$ cat src/rtl/mem_pkg.sv
// Shared types and small decode helpers for the load/store unit.
package mem_pkg;

    typedef enum logic [3:0] {
        LW  = 4'd0,
        LB  = 4'd1,
        LBU = 4'd2,
        LH  = 4'd3,
        LHU = 4'd4,
        LWL = 4'd5,
        LWR = 4'd6,
        SW  = 4'd7,
        SB  = 4'd8,
        SH  = 4'd9
    } mem_op_t;

    typedef enum logic [1:0] {
        IDLE   = 2'd0,
        ACCESS = 2'd1,
        RESP   = 2'd2
    } mem_state_t;

    // True for operations that write memory.
    function automatic logic is_store(input mem_op_t op);
        case (op)
            SW, SB, SH: is_store = 1'b1;
            default:    is_store = 1'b0;
        endcase
    endfunction

    // Word ops need a 4-byte boundary, halfword ops a 2-byte boundary;
    // LWL/LWR are unaligned by design and bytes are always aligned.
    function automatic logic is_misaligned(input mem_op_t op, input logic [1:0] k);
        case (op)
            LW, SW:      is_misaligned = (k != 2'b00);
            LH, LHU, SH: is_misaligned = k[0];
            default:     is_misaligned = 1'b0;
        endcase
    endfunction

    // Little-endian byte lanes touched by the access.
    function automatic logic [3:0] byte_enable(input mem_op_t op, input logic [1:0] k);
        case (op)
            SB:      byte_enable = 4'b0001 << k;
            SH:      byte_enable = k[1] ? 4'b1100 : 4'b0011;
            default: byte_enable = 4'b1111;
        endcase
    endfunction

    // Narrow stores replicate their data into every lane so the slave can
    // pick whichever lane the byte enables select.
    function automatic logic [31:0] store_lanes(input mem_op_t op, input logic [31:0] d);
        case (op)
            SB:      store_lanes = {4{d[7:0]}};
            SH:      store_lanes = {2{d[15:0]}};
            default: store_lanes = d;
        endcase
    endfunction

endpackage

$ cat src/rtl/load_align.sv
// Combinational load-result formatter: lane extraction, sign/zero extension
// and the LWL/LWR partial-word merge with the old register value.
module load_align
    import mem_pkg::*;
(
    input  mem_op_t     op_i,
    input  logic [1:0]  k_i,
    input  logic [31:0] w_i,
    input  logic [31:0] rt_old_i,
    output logic [31:0] data_o
);

    logic [7:0]  byte_s;
    logic [15:0] half_s;
    logic [31:0] lwl_s;
    logic [31:0] lwr_s;

    // Pick the addressed byte and halfword out of the returned word.
    always_comb begin
        byte_s = 8'h00;
        case (k_i)
            2'd0:    byte_s = w_i[7:0];
            2'd1:    byte_s = w_i[15:8];
            2'd2:    byte_s = w_i[23:16];
            2'd3:    byte_s = w_i[31:24];
            default: byte_s = 8'h00;
        endcase
        half_s = k_i[1] ? w_i[31:16] : w_i[15:0];
    end

    // LWL fills the top bytes from memory, LWR the bottom bytes; the rest
    // keeps the old register contents.
    always_comb begin
        lwl_s = w_i;
        lwr_s = w_i;
        case (k_i)
            2'd0: begin
                lwl_s = {w_i[7:0], rt_old_i[23:0]};
                lwr_s = w_i;
            end
            2'd1: begin
                lwl_s = {w_i[15:0], rt_old_i[15:0]};
                lwr_s = {rt_old_i[31:24], w_i[31:8]};
            end
            2'd2: begin
                lwl_s = {w_i[23:0], rt_old_i[7:0]};
                lwr_s = {rt_old_i[31:16], w_i[31:16]};
            end
            2'd3: begin
                lwl_s = w_i;
                lwr_s = {rt_old_i[31:8], w_i[31:24]};
            end
            default: begin
                lwl_s = w_i;
                lwr_s = w_i;
            end
        endcase
    end

    // Final result select by operation.
    always_comb begin
        data_o = 32'h0000_0000;
        case (op_i)
            LW:      data_o = w_i;
            LB:      data_o = {{24{byte_s[7]}}, byte_s};
            LBU:     data_o = {24'h00_0000, byte_s};
            LH:      data_o = {{16{half_s[15]}}, half_s};
            LHU:     data_o = {16'h0000, half_s};
            LWL:     data_o = lwl_s;
            LWR:     data_o = lwr_s;
            default: data_o = 32'h0000_0000;
        endcase
    end

endmodule

$ cat src/rtl/mem_access_unit.sv
// Load/store unit owning the data-memory port: one request at a time,
// waitrequest-style bus with byte enables, optional stall timeout.
module mem_access_unit
    import mem_pkg::*;
#(
    parameter int unsigned ADDR_W  = 32,
    parameter int unsigned TIMEOUT = 0
) (
    input  logic              clk,
    input  logic              reset_n,
    input  logic              req,
    input  mem_op_t           op,
    input  logic [ADDR_W-1:0] addr,
    input  logic [31:0]       store_data,
    input  logic [31:0]       rt_old,
    output logic              busy,
    output logic [ADDR_W-1:0] mem_address,
    output logic              mem_read,
    output logic              mem_write,
    output logic [3:0]        mem_byteenable,
    output logic [31:0]       mem_writedata,
    input  logic [31:0]       mem_readdata,
    input  logic              mem_waitrequest,
    output logic [31:0]       rd_data,
    output logic              rd_valid,
    output logic              store_done,
    output logic              addr_err,
    output logic              bus_err
);

    localparam int unsigned CNT_W = (TIMEOUT > 1) ? $clog2(TIMEOUT + 1) : 1;

    mem_state_t        state_q,      state_d;
    mem_op_t           op_q,         op_d;
    logic [1:0]        k_q,          k_d;
    logic [31:0]       rt_old_q,     rt_old_d;
    logic [CNT_W-1:0]  cnt_q,        cnt_d;
    logic              busy_q,       busy_d;
    logic [ADDR_W-1:0] mem_addr_q,   mem_addr_d;
    logic              mem_read_q,   mem_read_d;
    logic              mem_write_q,  mem_write_d;
    logic [3:0]        be_q,         be_d;
    logic [31:0]       wdata_q,      wdata_d;
    logic [31:0]       rd_data_q,    rd_data_d;
    logic              rd_valid_q,   rd_valid_d;
    logic              store_done_q, store_done_d;
    logic              addr_err_q,   addr_err_d;
    logic              bus_err_q,    bus_err_d;

    logic [31:0]       aligned_s;
    logic              timeout_hit_s;

    load_align u_load_align (
        .op_i     (op_q),
        .k_i      (k_q),
        .w_i      (mem_readdata),
        .rt_old_i (rt_old_q),
        .data_o   (aligned_s)
    );

    // The current stalled cycle is the TIMEOUT-th one when the count of
    // earlier stalls is TIMEOUT-1; never fires when the timeout is disabled.
    always_comb begin
        if (TIMEOUT != 0) begin
            timeout_hit_s = ((32'(cnt_q) + 32'd1) >= TIMEOUT);
        end else begin
            timeout_hit_s = 1'b0;
        end
    end

    // Next-state and next-output logic for the request FSM.
    always_comb begin
        state_d      = state_q;
        op_d         = op_q;
        k_d          = k_q;
        rt_old_d     = rt_old_q;
        cnt_d        = cnt_q;
        busy_d       = busy_q;
        mem_addr_d   = mem_addr_q;
        mem_read_d   = mem_read_q;
        mem_write_d  = mem_write_q;
        be_d         = be_q;
        wdata_d      = wdata_q;
        rd_data_d    = rd_data_q;
        rd_valid_d   = 1'b0;
        store_done_d = 1'b0;
        addr_err_d   = 1'b0;
        bus_err_d    = 1'b0;

        case (state_q)
            IDLE: begin
                if (req) begin
                    op_d     = op;
                    k_d      = addr[1:0];
                    rt_old_d = rt_old;
                    busy_d   = 1'b1;
                    if (is_misaligned(op, addr[1:0])) begin
                        state_d    = RESP;
                        addr_err_d = 1'b1;
                    end else begin
                        state_d     = ACCESS;
                        cnt_d       = '0;
                        mem_addr_d  = {addr[ADDR_W-1:2], 2'b00};
                        mem_read_d  = !is_store(op);
                        mem_write_d = is_store(op);
                        be_d        = byte_enable(op, addr[1:0]);
                        wdata_d     = store_lanes(op, store_data);
                    end
                end else begin
                    state_d = IDLE;
                end
            end
            ACCESS: begin
                if (!mem_waitrequest) begin
                    state_d     = RESP;
                    mem_read_d  = 1'b0;
                    mem_write_d = 1'b0;
                    if (is_store(op_q)) begin
                        store_done_d = 1'b1;
                    end else begin
                        rd_valid_d = 1'b1;
                        rd_data_d  = aligned_s;
                    end
                end else if (timeout_hit_s) begin
                    state_d     = RESP;
                    mem_read_d  = 1'b0;
                    mem_write_d = 1'b0;
                    bus_err_d   = 1'b1;
                end else begin
                    cnt_d = cnt_q + CNT_W'(1);
                end
            end
            RESP: begin
                state_d = IDLE;
                busy_d  = 1'b0;
            end
            default: begin
                state_d     = IDLE;
                busy_d      = 1'b0;
                mem_read_d  = 1'b0;
                mem_write_d = 1'b0;
            end
        endcase
    end

    // State and output registers; reset drops the strobes immediately.
    always_ff @(posedge clk or negedge reset_n) begin
        if (!reset_n) begin
            state_q      <= IDLE;
            op_q         <= LW;
            k_q          <= 2'b00;
            rt_old_q     <= 32'h0000_0000;
            cnt_q        <= '0;
            busy_q       <= 1'b0;
            mem_addr_q   <= '0;
            mem_read_q   <= 1'b0;
            mem_write_q  <= 1'b0;
            be_q         <= 4'b0000;
            wdata_q      <= 32'h0000_0000;
            rd_data_q    <= 32'h0000_0000;
            rd_valid_q   <= 1'b0;
            store_done_q <= 1'b0;
            addr_err_q   <= 1'b0;
            bus_err_q    <= 1'b0;
        end else begin
            state_q      <= state_d;
            op_q         <= op_d;
            k_q          <= k_d;
            rt_old_q     <= rt_old_d;
            cnt_q        <= cnt_d;
            busy_q       <= busy_d;
            mem_addr_q   <= mem_addr_d;
            mem_read_q   <= mem_read_d;
            mem_write_q  <= mem_write_d;
            be_q         <= be_d;
            wdata_q      <= wdata_d;
            rd_data_q    <= rd_data_d;
            rd_valid_q   <= rd_valid_d;
            store_done_q <= store_done_d;
            addr_err_q   <= addr_err_d;
            bus_err_q    <= bus_err_d;
        end
    end

    assign busy           = busy_q;
    assign mem_address    = mem_addr_q;
    assign mem_read       = mem_read_q;
    assign mem_write      = mem_write_q;
    assign mem_byteenable = be_q;
    assign mem_writedata  = wdata_q;
    assign rd_data        = rd_data_q;
    assign rd_valid       = rd_valid_q;
    assign store_done     = store_done_q;
    assign addr_err       = addr_err_q;
    assign bus_err        = bus_err_q;

endmodule

$ cat config.mk
export PLATFORM = ihp-sg13g2
export DESIGN_NAME = mem_access_unit
export DESIGN_NICKNAME = d
export VERILOG_FILES = /design/src/rtl/mem_pkg.sv /design/src/rtl/load_align.sv /design/src/rtl/mem_access_unit.sv
export SDC_FILE = /design/constraint.sdc
export NUM_CORES = 1
export LEC_CHECK = 0
export ABC_AREA = 1
export BUFFER_PORTS_ARGS = -buffer_cell sg13g2_buf_2
export CAP_MARGIN = 0
export CORE_ASPECT_RATIO = 1.5
export CORE_MARGIN = 22
export CORE_UTILIZATION = 55
export CTS_CLUSTER_DIAMETER = 150
export DETAILED_ROUTE_END_ITERATION = 10
export GPL_ROUTABILITY_DRIVEN = 0
export PLACE_DENSITY = 0.85
export SLEW_MARGIN = 0
export SYNTH_ARGS = -nofsm -noshare
export SYNTH_HDL_FRONTEND = slang
export SYNTH_SLANG_ARGS = --single-unit
$ cat constraint.sdc
create_clock -name clk -period 3 [get_ports clk]
set_input_delay 0.15 -clock clk [delete_from_list [all_inputs] [get_ports clk]]
set_output_delay 0.15 -clock clk [all_outputs]
set_load 0.02 [all_outputs]
# Word level (Yosys, flattened, before mapping)
# Index checks and enable logic that the tools add are counted.
# Widths: inputs -> output; s select.
# op_classes
bitwise	5
reduce_logical	15
multipliers	0
div_mod_pow	0
muxes	38
shifts	1
n_eq_ne	22
order_cmp	0
n_addsub	0
# ops
cell	n
$pmux 32 s4	2
$pmux 32 s7	1
$pmux 32 s2	1
$pmux 8 s4	1
$eq 4x3->1 const B	6
$mux 1	22
$eq 4x4->1 const B	4
$mux 16	1
$eq 4x2->1 const B	3
$reduce_or 3->1	3
$logic_not 4->1	2
$pmux 4 s2	1
$eq 2x2->1 const B	3
$mux 2	3
$ne 2x2->1 const B	3
$pmux 1 s3	2
$reduce_and 3->1	2
$not 1->1	5
$eq 2x1->1 const B	2
$eq 4x1->1 const B	1
$logic_not 2->1	2
$mux 4	1
$pmux 1 s2	2
$pmux 2 s2	1
other kinds (6)	7
# word_totals
word_cells	95
mem_bits_rw	0
reg_bits	144
latchBits	0
rom_bits	0
memories	0
out_inout_bits	107

# Depth between registers and ports, before layout
# Gate-level depths: netlist (run 1).
# depth
word_depth	12
ltp_mapped	13
depth_no_buf	11

# Modules after synthesis
# A second synthesis (run 1) with hierarchy kept.
# unflattened
cells_unflattened	987
area_unflattened_um2	15019.3
# by_module_without_submodules
mod	seq_area_each_um2	n_inst	cells_per_inst	area_each_um2
mem_access_unit	7054.4	1	528	10968.0
load_align	0.0	1	459	4051.2

# Worst setup path before layout (run 1)
# OpenSTA, ideal clock, no wires.
# synth_timing
kind	flip-flop to flip-flop
start	register k_q[0]
end	register rd_data_q[18] (netlist: rd_data[18])
arrival_ns	0.901
path_stages_with_launch	11
period_less_slack_ns	1.020
slack_ns	1.980
cell_sequence	dfrbpq_1 buf_2 buf_4 nor2_1 buf_4 buf_8 a22oi_1 a21oi_1 nand2b_1 nor3_1 nor2_1
# synth_via
elab_chain_len	3
elab_cells_between_ends	8
# synth_rtl
item	line	text
start, declared	mem_access_unit.sv:35	logic [1:0] k_q, k_d;
start signal, assigned	mem_access_unit.sv:168	k_q <= k_d;
$eq 2x2->1 (tied with other cells)	load_align.sv:21, load_align.sv:36	
$pmux 32 s4 or $pmux 8 s4 (tied branches)	load_align.sv:36, load_align.sv:21	
$pmux 32 s7 (*)	load_align.sv:63	case (op_i)
end signal, assigned	mem_access_unit.sv:177	rd_data_q <= rd_data_d;
end, declared	mem_access_unit.sv:44	logic [31:0] rd_data_q, rd_data_d;
# Every way passes the cells marked *; elsewhere a longest branch is shown, timed or not.
# A chain may end at the register's enable or synchronous reset.

# Worst setup path in the final report (run 1)
# layout_timing
start	input port op[2]
end	register mem_addr_q[8] (netlist: mem_address[8])
# layout_via
elab_chain_len	7
elab_cells_between_ends	12
# layout_rtl
item	line	text
start, declared	mem_access_unit.sv:12	input mem_op_t op,
$eq 4x4->1 (tied with other cells)	mem_pkg.sv:34	case (op)
$reduce_or 3->1 or $reduce_or 2->1 (tied branches)	mem_pkg.sv:34	
$pmux 1 s2 (*)	mem_pkg.sv:34	
$mux 1 (*)	mem_access_unit.sv:92	if (req) begin
$mux 1 (*)	mem_access_unit.sv:90	case (state_q)
$not 1->1 (no source line) (*)	-	
$reduce_and 3->1 (no source line) (*)	-	
end signal, assigned	mem_access_unit.sv:172	mem_addr_q <= mem_addr_d;
end, declared	mem_access_unit.sv:39	logic [ADDR_W-1:0] mem_addr_q, mem_addr_d;
# Every way passes the cells marked *; elsewhere a longest branch is shown, timed or not. The select of a mux whose other input is x is not followed.

==> results of run 1 <==
-- path summary, 6_finish.rpt --
| path | start | end | slack [ns] | cells after the start |
|---|---|---|---|---|
| worst max-delay path | op[2] | mem_address[8] | 1.09 | 14 |
| worst min-delay path | store_data[18] | mem_writedata[18] | 0.02 | 3 |
| worst max register to register | k_q[1] | rd_data[13] | 1.28 | 11 |
| worst min register to register | mem_address[26] | mem_address[26] | 0.28 | 2 |
| max in group asynchronous | reset_n | mem_writedata[20] | 2.19 | 4 |
| min in group asynchronous | reset_n | mem_writedata[31] | 0.05 | 1 |
-- metrics by stage --
stage,setup WS (ns),area (um2)
final,1.089,19080
after global placement,1.384,16030
after global routing,1.013,19080
after CTS,1.243,19080
after detailed placement,1.297,16030
after floorplan,1.980,13940
-- power breakdown --
group,switching [mW],internal [mW]
clock network,0.684,1.59
registers,0.396,3.86
logic,1.74,1.07
total,2.82,6.52
-- cells in the final DEF (no fill, tap or decap), drive strengths merged --
cell and count:
and3 1, nor2b 6, dlygate4sd3 89, o21ai 101, inv 129, tielo 3, and2 2, dfrbpq 144
nand2 189, or2 1, nand3 28, nand4 4, nor2 109, mux2 31, a21o 2, a21oi 75
nor3 17, buf 373, a22oi 41, nand2b 12
-- worst reg2reg max path, stage by stage (launching register included) --
cell      delay (ns)
dfrbpq_1        0.25
buf_1           0.19
inv_1           0.17
nor2_1          0.23
buf_1           0.20
buf_1           0.20
a22oi_1         0.09
nor2_1          0.07
a21oi_1         0.05
nand2b_1        0.05
nor3_1          0.04
nor2_1          0.06
-- state kept, by name, indices dropped and copies added (netlist names) --
name,cells
rd_data,32
op_q,4
mem_write,1
store_done,1
k_q,2
mem_byteenable,4
rd_valid,1
busy,1
mem_address,30
addr_err,1
mem_read,1
state_q,2
mem_writedata,32
rt_old_q,32
-- per-layer routing --
layer / track usage (%) / vias to the layer above
Metal2: 31.35 / 3683
Metal4: 1.387 / 6
Metal5: 0 / -
Metal3: 19.41 / 479
Metal1: - / 3989
-- logic make-up after synthesis --
group / share of synthesized area, %
DFF: 50.68
AOI/OAI and AO/OA: 14.89
buffers and inverters: 9.632
muxes: 4.041
and+or+nand+nor: 20.71
other: 0.05214
-- final cells by class --
| cell class | instances | share of cell area, % |
|---|---|---|
| sequential | 144 | 36.98 |
| multi-input combinational | 619 | 28.93 |
| timing repair buffer | 413 | 22.22 |
| clock buffer | 49 | 7.885 |
| inverter | 113 | 3.414 |
| clock inverter | 16 | 0.4565 |
| tie | 3 | 0.1141 |
==> results.txt, run 1 <==
- Transition time at the pin with the least slew margin: roughly 0.47 ns
* Inserted Clock Buffers: 49
- Share of the core filled with cells in the final layout: between 70% and 80%
- The flow inserted 0 tap cells.
* Number of global-route vias before repair: a little over 8,000
- CTS Root Buffer Type: buf_8
- The worst hold path belongs to the class in2reg.
- Worst path slowest cell: dlygate4sd3_1
- Metal4 wirelength from detailed routing: approximately 3700 um
* H-tree depth: 5
- Crit-path leading delay family: buffers and inverters
- In this design, the stage delay of the slowest critical-path cell is 0.37 ns.
- The floorplan step set the die width to 173.9 um.
- Maximum clock frequency: 0.5233 GHz
- Area contributors post-synth: dfrbpq_1, nand2_1, o21ai_1
- Worst setup path category: in2reg
* Part of the Yosys area used for sequential elements: roughly half
- Worst Skew: 0.005846 ns
* Crit-path cells: dlygate4sd3_1 -> buf_2 -> nor3_2 -> nand2_1 -> nand2_1 -> nand2_1 -> and2_1 -> nand2_2 -> buf_1 -> buf_1 -> buf_1 -> buf_1 -> nand2_1 -> o21ai_1
- The core region is between 20,000 and 25,000 um2.
- After clock tree synthesis, the clock-pin slew on the worst setup and hold paths is approximately 0.020 ns.
- Clock latency of the later-clocked register in the worst-skew pair: approximately 0.37 ns
- Crit Path Max Fanout: 8
- Avg Inst Size Synth: roughly 15 um2
- Count of pins on the block boundary: around 240
* Wire length of the first global-routing pass: about 59,000 um
- The tightest hold path in the finished design has a slack of about 0.024 ns.
* Kind of end point of the critical path: register
- Number of cells after detailed placement: 1,203
* Routed wl Metal3: 17,500 um
- For this block, the initial DRC count from the detailed router was between 600 and 700.
- Setup repair after global routing left no endpoint under its margin.
- DRT antenna net count: 0
* Synth cell count leaders: nand2_1, dfrbpq_1, nor2_1
- Top Metal Used: Metal5
- Buffers placed on the I/O ports in this run total ~240.
* Rows: 51
- The layout has 1,004 filler cells.
- Lkg Pwr: between 500 and 600 nW
* Result of the run: complete, but fails checks
- The hold violation total from the final report was 0.
- For the worst setup path, the data required time is between 3 and 4 ns.
- Most frequent cell after synthesis: nand2_1
- The finished layout holds 1,357 standard cells, fillers aside.
- In this run the tightest slew margin relative to its limit is between 80% and 90%.
* Prevailing post-synth register cell: dfrbpq_1
- Setup repair bufs after CTS: 0
- In the final design database the tool counted 1,479 nets.
- After detailed routing, the number of remaining DRC violations is 0.
- Cell Pwr Density: 490.1 nW/um2
- Entering global routing, the biggest net connects 17 pins.
- Total power for the finished layout comes to between 9 and 10 mW.
* Share of final-layout standard cells stronger than drive strength 1: between 20% and 30%
- Vias/cell: between 6 and 7
- ANT cells: 0
- In this run the vertical extent of the chip is about 240 um.
- CTS saw approximately 140 sinks.
- Sort of element at the start of the critical path: input pin
- Synthesis Warnings: 1
- Cell taking the most area after synthesis: dfrbpq_1
- After global routing the overflow that remains totals 0.
* Final sum of negative setup slack: 0 ns
- The routed design could run at a clock period as short as 1.911 ns.
- The max-fanout violation count was 1.
* Post-route clock period utilization: ~64%
* Combined area of all synthesized cells: ~14,000 um2
- Before antenna repair, the detailed router went through 5 iterations.
- FF+latch count, synth: approximately 140
- The detailed router placed 8,157 vias in this run.
- The routed design has slightly below 40,000 um of wire.
* Metal2 routed wirelength after detailed routing: 18,310 um
- The number of hold buffers added after CTS was 89.
- Number of buffer and inverter stages on the critical path: 6
- Resized cells post-CTS: 0
- Antenna violations before repair: 0
- Number of instances in the synthesized netlist: approximately 930
- The checks that failed: fanout limit.
- Dividing the detail-routed wire length by the instance count gives slightly below 30 um.
* Layout area overhead: 37.03%
- IR drop worst, VDD: approximately 8700 uV
- Number of buffers on the longest clock path: 3
* Multi-input combinational cell area: 5519 um2
- Number of unique standard cell types used by synthesis: 29
- Setup violations remaining at the end of the flow were counted as 0.
* Worst EP arrival: about 2.1 ns
* Total of max-cap violations: 0
- Sequential cell area: about 7100 um2
- Detailed placement ended at an HPWL of approximately 30,000 um.
- Global-route total usage across every layer: about 13%
- After synthesis, the largest area contributor takes up 50.68% of total cell area.
- The floorplan step defined a die boundary enclosing a little over 40,000 um2.
* Starting density of the core: 55.72%
- The count of final max-slew check failures was 0.
* CTS tree: done
Power figures use the tool's default switching activity.
==> inputs of run 2 (changes only) <==
--- a/config.mk
+++ b/config.mk
@@ -10,11 +10,11 @@
 export CAP_MARGIN = 0
 export CORE_ASPECT_RATIO = 1.5
 export CORE_MARGIN = 22
-export CORE_UTILIZATION = 55
+export CORE_UTILIZATION = 48
 export CTS_CLUSTER_DIAMETER = 150
 export DETAILED_ROUTE_END_ITERATION = 10
 export GPL_ROUTABILITY_DRIVEN = 0
-export PLACE_DENSITY = 0.85
+export PLACE_DENSITY = 0.78
 export SLEW_MARGIN = 0
 export SYNTH_ARGS = -nofsm -noshare
 export SYNTH_HDL_FRONTEND = slang
==> constraint.sdc (replaced) <==
create_clock -name clk -period 1.55 [get_ports clk]
set_input_delay 0.0775 -clock clk [delete_from_list [all_inputs] [get_ports clk]]
set_output_delay 0.0775 -clock clk [all_outputs]
set_load 0.02 [all_outputs]
==> run 2 against run 1 <==
Effect of this change: the run still ends with fanout limit unresolved; global-route usage fell by 0.58 points; highest routed layer unchanged; critical endpoint is now mem_writedata[27]; largest cell class unchanged; clock skew is 0.0029 ns higher; non-clock buffer count grew 47.
==> results.txt, run 2 (same netlist as run 1, synthesis figures left out) <==
- The floorplan die area came to 46,240 um2 (+11%).
- Worst EP arrival: 1.63 ns (-0.51 ns)
* Crit-path leading delay family: buffers and inverters
- The number of buffer cells added on primary ports is 239 (unchanged).
- The final-report setup violation count was 0 (unchanged).
* IR drop worst, VDD: 15,590 uV (+78%)
* Number of global-route vias before repair: 8,444 (+4.0%)
- The register clock-pin slew on the reported worst setup and hold paths came to 0.03 ns (about the same).
* Switching part of the total: 30.30% (+0.10 points)
* Critical register-to-register path endpoint: rd_data[22]
- The number of instances in the placed design is 1,227 (+2.0%).
* Lkg Pwr: 764.8 nW (+39%)
* Net count of the finished layout: 1,526 (+3.2%)
- The power density of the placed cells was 929.0 nW/um2 (+90%).
* Violated checks: fanout limit
- Core region area: 28,840 um2 (+15%)
* Rows: 55 (+7.8%)
- The fill cell instance count of the final layout is 1,255 (+25%).
- Clock latency of the later-clocked register in the worst-skew pair: 0.37 ns (about the same)
- Sort of element at the start of the critical path: input pin
* Combinational Power Share: 30.7% (+0.6 points)
* Share of the core filled with cells in the final layout: 68.15% (-8.2 points)
- Count of pins on the block boundary: 243 (unchanged)
* Layout area overhead: 41.17%
* Die height: 252.6 um (+5.7%)
- ANT cells: 0 (unchanged)
- Leaving out fill and tap cells, the most frequent cells in the layout are buf_2, nand2_1, dfrbpq_1.
- Setup slack of the worst register-to-register path: 0.17 ns (-1.11 ns)
- Max stage delay on crit path: 0.36 ns (about the same)
- The cell-internal power is 12.72 mW (+95%).
* Total congestion overflow: 0 (unchanged)
- The number of cells traversed by the worst hold path is 5 (+2).
- Total detailed-routing wirelength: 41,820 um (+5.7%)
* Number of buffer and inverter stages on the critical path: 4 (-2)
* Non-Filler Cell Area, Final: 19,650 um2 (+3.0%)
- CTS Root Buffer Type: buf_8
- The total clock buffers created by CTS is 49 (unchanged).
- Clock power share: 24.4% (about the same)
- Number of buffers on the longest clock path: 3 (unchanged)
- Timing startpoint of the critical path: op[1]
* Well Taps: 0 (unchanged)
- Number of failing hold endpoints at the final stage: 0 (unchanged)
- The number of optimization iterations in the first detailed-route pass is 4 (-1).
* Crit Path Max Fanout: 8 (unchanged)
- The post-place setup slack came to 0.2140 ns (-1.083 ns).
- Largest net degree at the start of global routing: 17 (unchanged)
- The smallest hold slack came to 0.02142 ns (-0.002356 ns).
* Number of remaining DRC errors: 0 (unchanged)
- Number of clock sinks seen by CTS: 144 (unchanged)
- The run finished, with violations left.
- The sequential share of power came to 44.8% (-0.7 points).
* Number of non-filler instances in the completed layout: 1,404 (+3.5%)
* DP Area: 16,230 um2 (+1.3%)
* CP dominant cell by count: nand2_1
- The number of vias in the routed layout is 8,607 (+5.5%).
* Worst path slowest cell: dlygate4sd3_1
- H-tree depth: 5 (unchanged)
- The per-cell routed wire length is 29.78 um (+2.2%).
- The horizontal extent of the die is 183.1 um (+5.3%).
* Path length in cells of the critical path: 12 (-2)
- Post-route clock period utilization: approximately nine tenths
- Pins over their fanout limit: 1 (unchanged)
* Post-detail-place hpwl: 30,290 um (+3.0%)
- Final sum of negative setup slack: 0 ns (unchanged)
- The normalized max-slew margin came to 86.14% (+4.7 points).
- Starting density of the core: 48.27% (-7.4 points)
- Global-route total usage across every layer: 12.07% (-0.58 points)
- Crit-path cells: dlygate4sd3_1 -> buf_2 -> nor3_2 -> nand2_1 -> nand2_1 -> nand2_1 -> and2_1 -> nand2_2 -> buf_2 -> buf_1 -> nand2_1 -> o21ai_1
- CTS tree: done
* Power consumption: 18.26 mW (+95%)
- Share of final-layout standard cells stronger than drive strength 1: 23.36% (+0.075 points)
- The worst register-to-register path begins at op_q[2].
- The post-CTS setup repair buffer count came to 0 (unchanged).
- The final clock skew was 0.008794 ns (+0.002949 ns).
- Leaving out fill and tap cells, the most frequent cell in the layout is buf_2.
* DRT antenna net count: 0 (unchanged)
* Switching component of the power: 5.533 mW (+96%)
* Starting DRC count in detailed routing: 723 (+8.6%)
- The first-pass GRT wire length is 62,440 um (+5.9%).
- Worst hold path type: in2reg
- Following the worst setup path forward leads to its endpoint at mem_writedata[27].
- Final Slew Violations: 0 (unchanged)
- Setup repair after global routing left no endpoint under its margin.
- Antenna violations before repair: 0 (unchanged)
- The count of max-cap constraint violations is 0 (unchanged).
- The pin slew with the least headroom to its limit is 0.3476 ns (-0.1183 ns).
- The endpoint required time on the critical path was 1.77 ns (-1.46 ns).
* Final WS setup: 0.1383 ns (-0.9506 ns)
- Worst setup path category: in2reg
- Maximum clock frequency: 0.7084 GHz
- Vias/cell: 6.130 (+2.0%)
- Shortest clock period the worst path allows after layout: ~1.4 ns
- STA classifies the critical path endpoint as a register.
- The worst-case reg-to-reg path depth is 9 (-2).
==> run 2: cell type report <==
class | instances | area (um2) | area share [%]
Clock buffer | 49 | 1504 | 7.653
Clock inverter | 16 | 87.09 | 0.4431
Inverter | 113 | 651.4 | 3.314
Multi-Input combinational cell | 619 | 5519 | 28.08
Sequential cell | 144 | 7054 | 35.89
Tie cell | 3 | 21.77 | 0.1108
Timing Repair Buffer | 460 | 4815 | 24.50
==> run 2: worst reg2reg max path, stage by stage (launching register included) <==
cell and delay, ns:
dfrbpq_1 0.20, inv_4 0.05, nor2_2 0.10, nand3_1 0.14, buf_1 0.19, buf_1 0.20
buf_1 0.16, a21oi_1 0.09, nor3_1 0.05, a22oi_1 0.08
==> run 2: how the worst min path moves through the flow <==
stage	startpoint	endpoint	slack, ns
6_report	mem_readdata[28]	rd_data[28]	0.02
5_1_grt	mem_readdata[26]	rd_data[26]	0.02
4_1_cts	mem_readdata[5]	rd_data[5]	0.0005
3_5_place_dp	addr[26]	mem_address[26]	0.25
3_3_place_gp	addr[11]	mem_address[11]	0.25
2_1_floorplan	reset_n	addr_err	0.17
==> run 2: what timing repair did <==
item                      4_1_cts  5_1_grt
hold buffers                  112        0
hold endpoints to repair      114        0
resized for setup               0        0
==> run 2: per-layer routing <==
| metal | wire length, um | part of all wire (%) | vias to the layer above | track usage [%] |
|---|---|---|---|---|
| Metal1 | - | - | 4080 | - |
| Metal3 | 17750 | 42 | 570 | 17.67 |
| Metal2 | 20060 | 48 | 3944 | 30.93 |
| Metal4 | 3918 | 9.4 | 13 | 1.222 |
| Metal5 | 92 | 0.22 | - | 0 |
==> run 2: power groups by stage <==
| stage | combinational, mW | clock (mW) | sequential [mW] |
|---|---|---|---|
| 2_1_floorplan | 2.67 | 0 | 8.74 |
| 3_3_place_gp | 5.17 | 0 | 8.16 |
| 3_5_place_dp | 5.27 | 0 | 8.18 |
| 4_1_cts | 5.47 | 4.48 | 8.16 |
| 5_1_grt | 6.11 | 4.66 | 8.33 |
| 6_report | 5.61 | 4.46 | 8.18 |
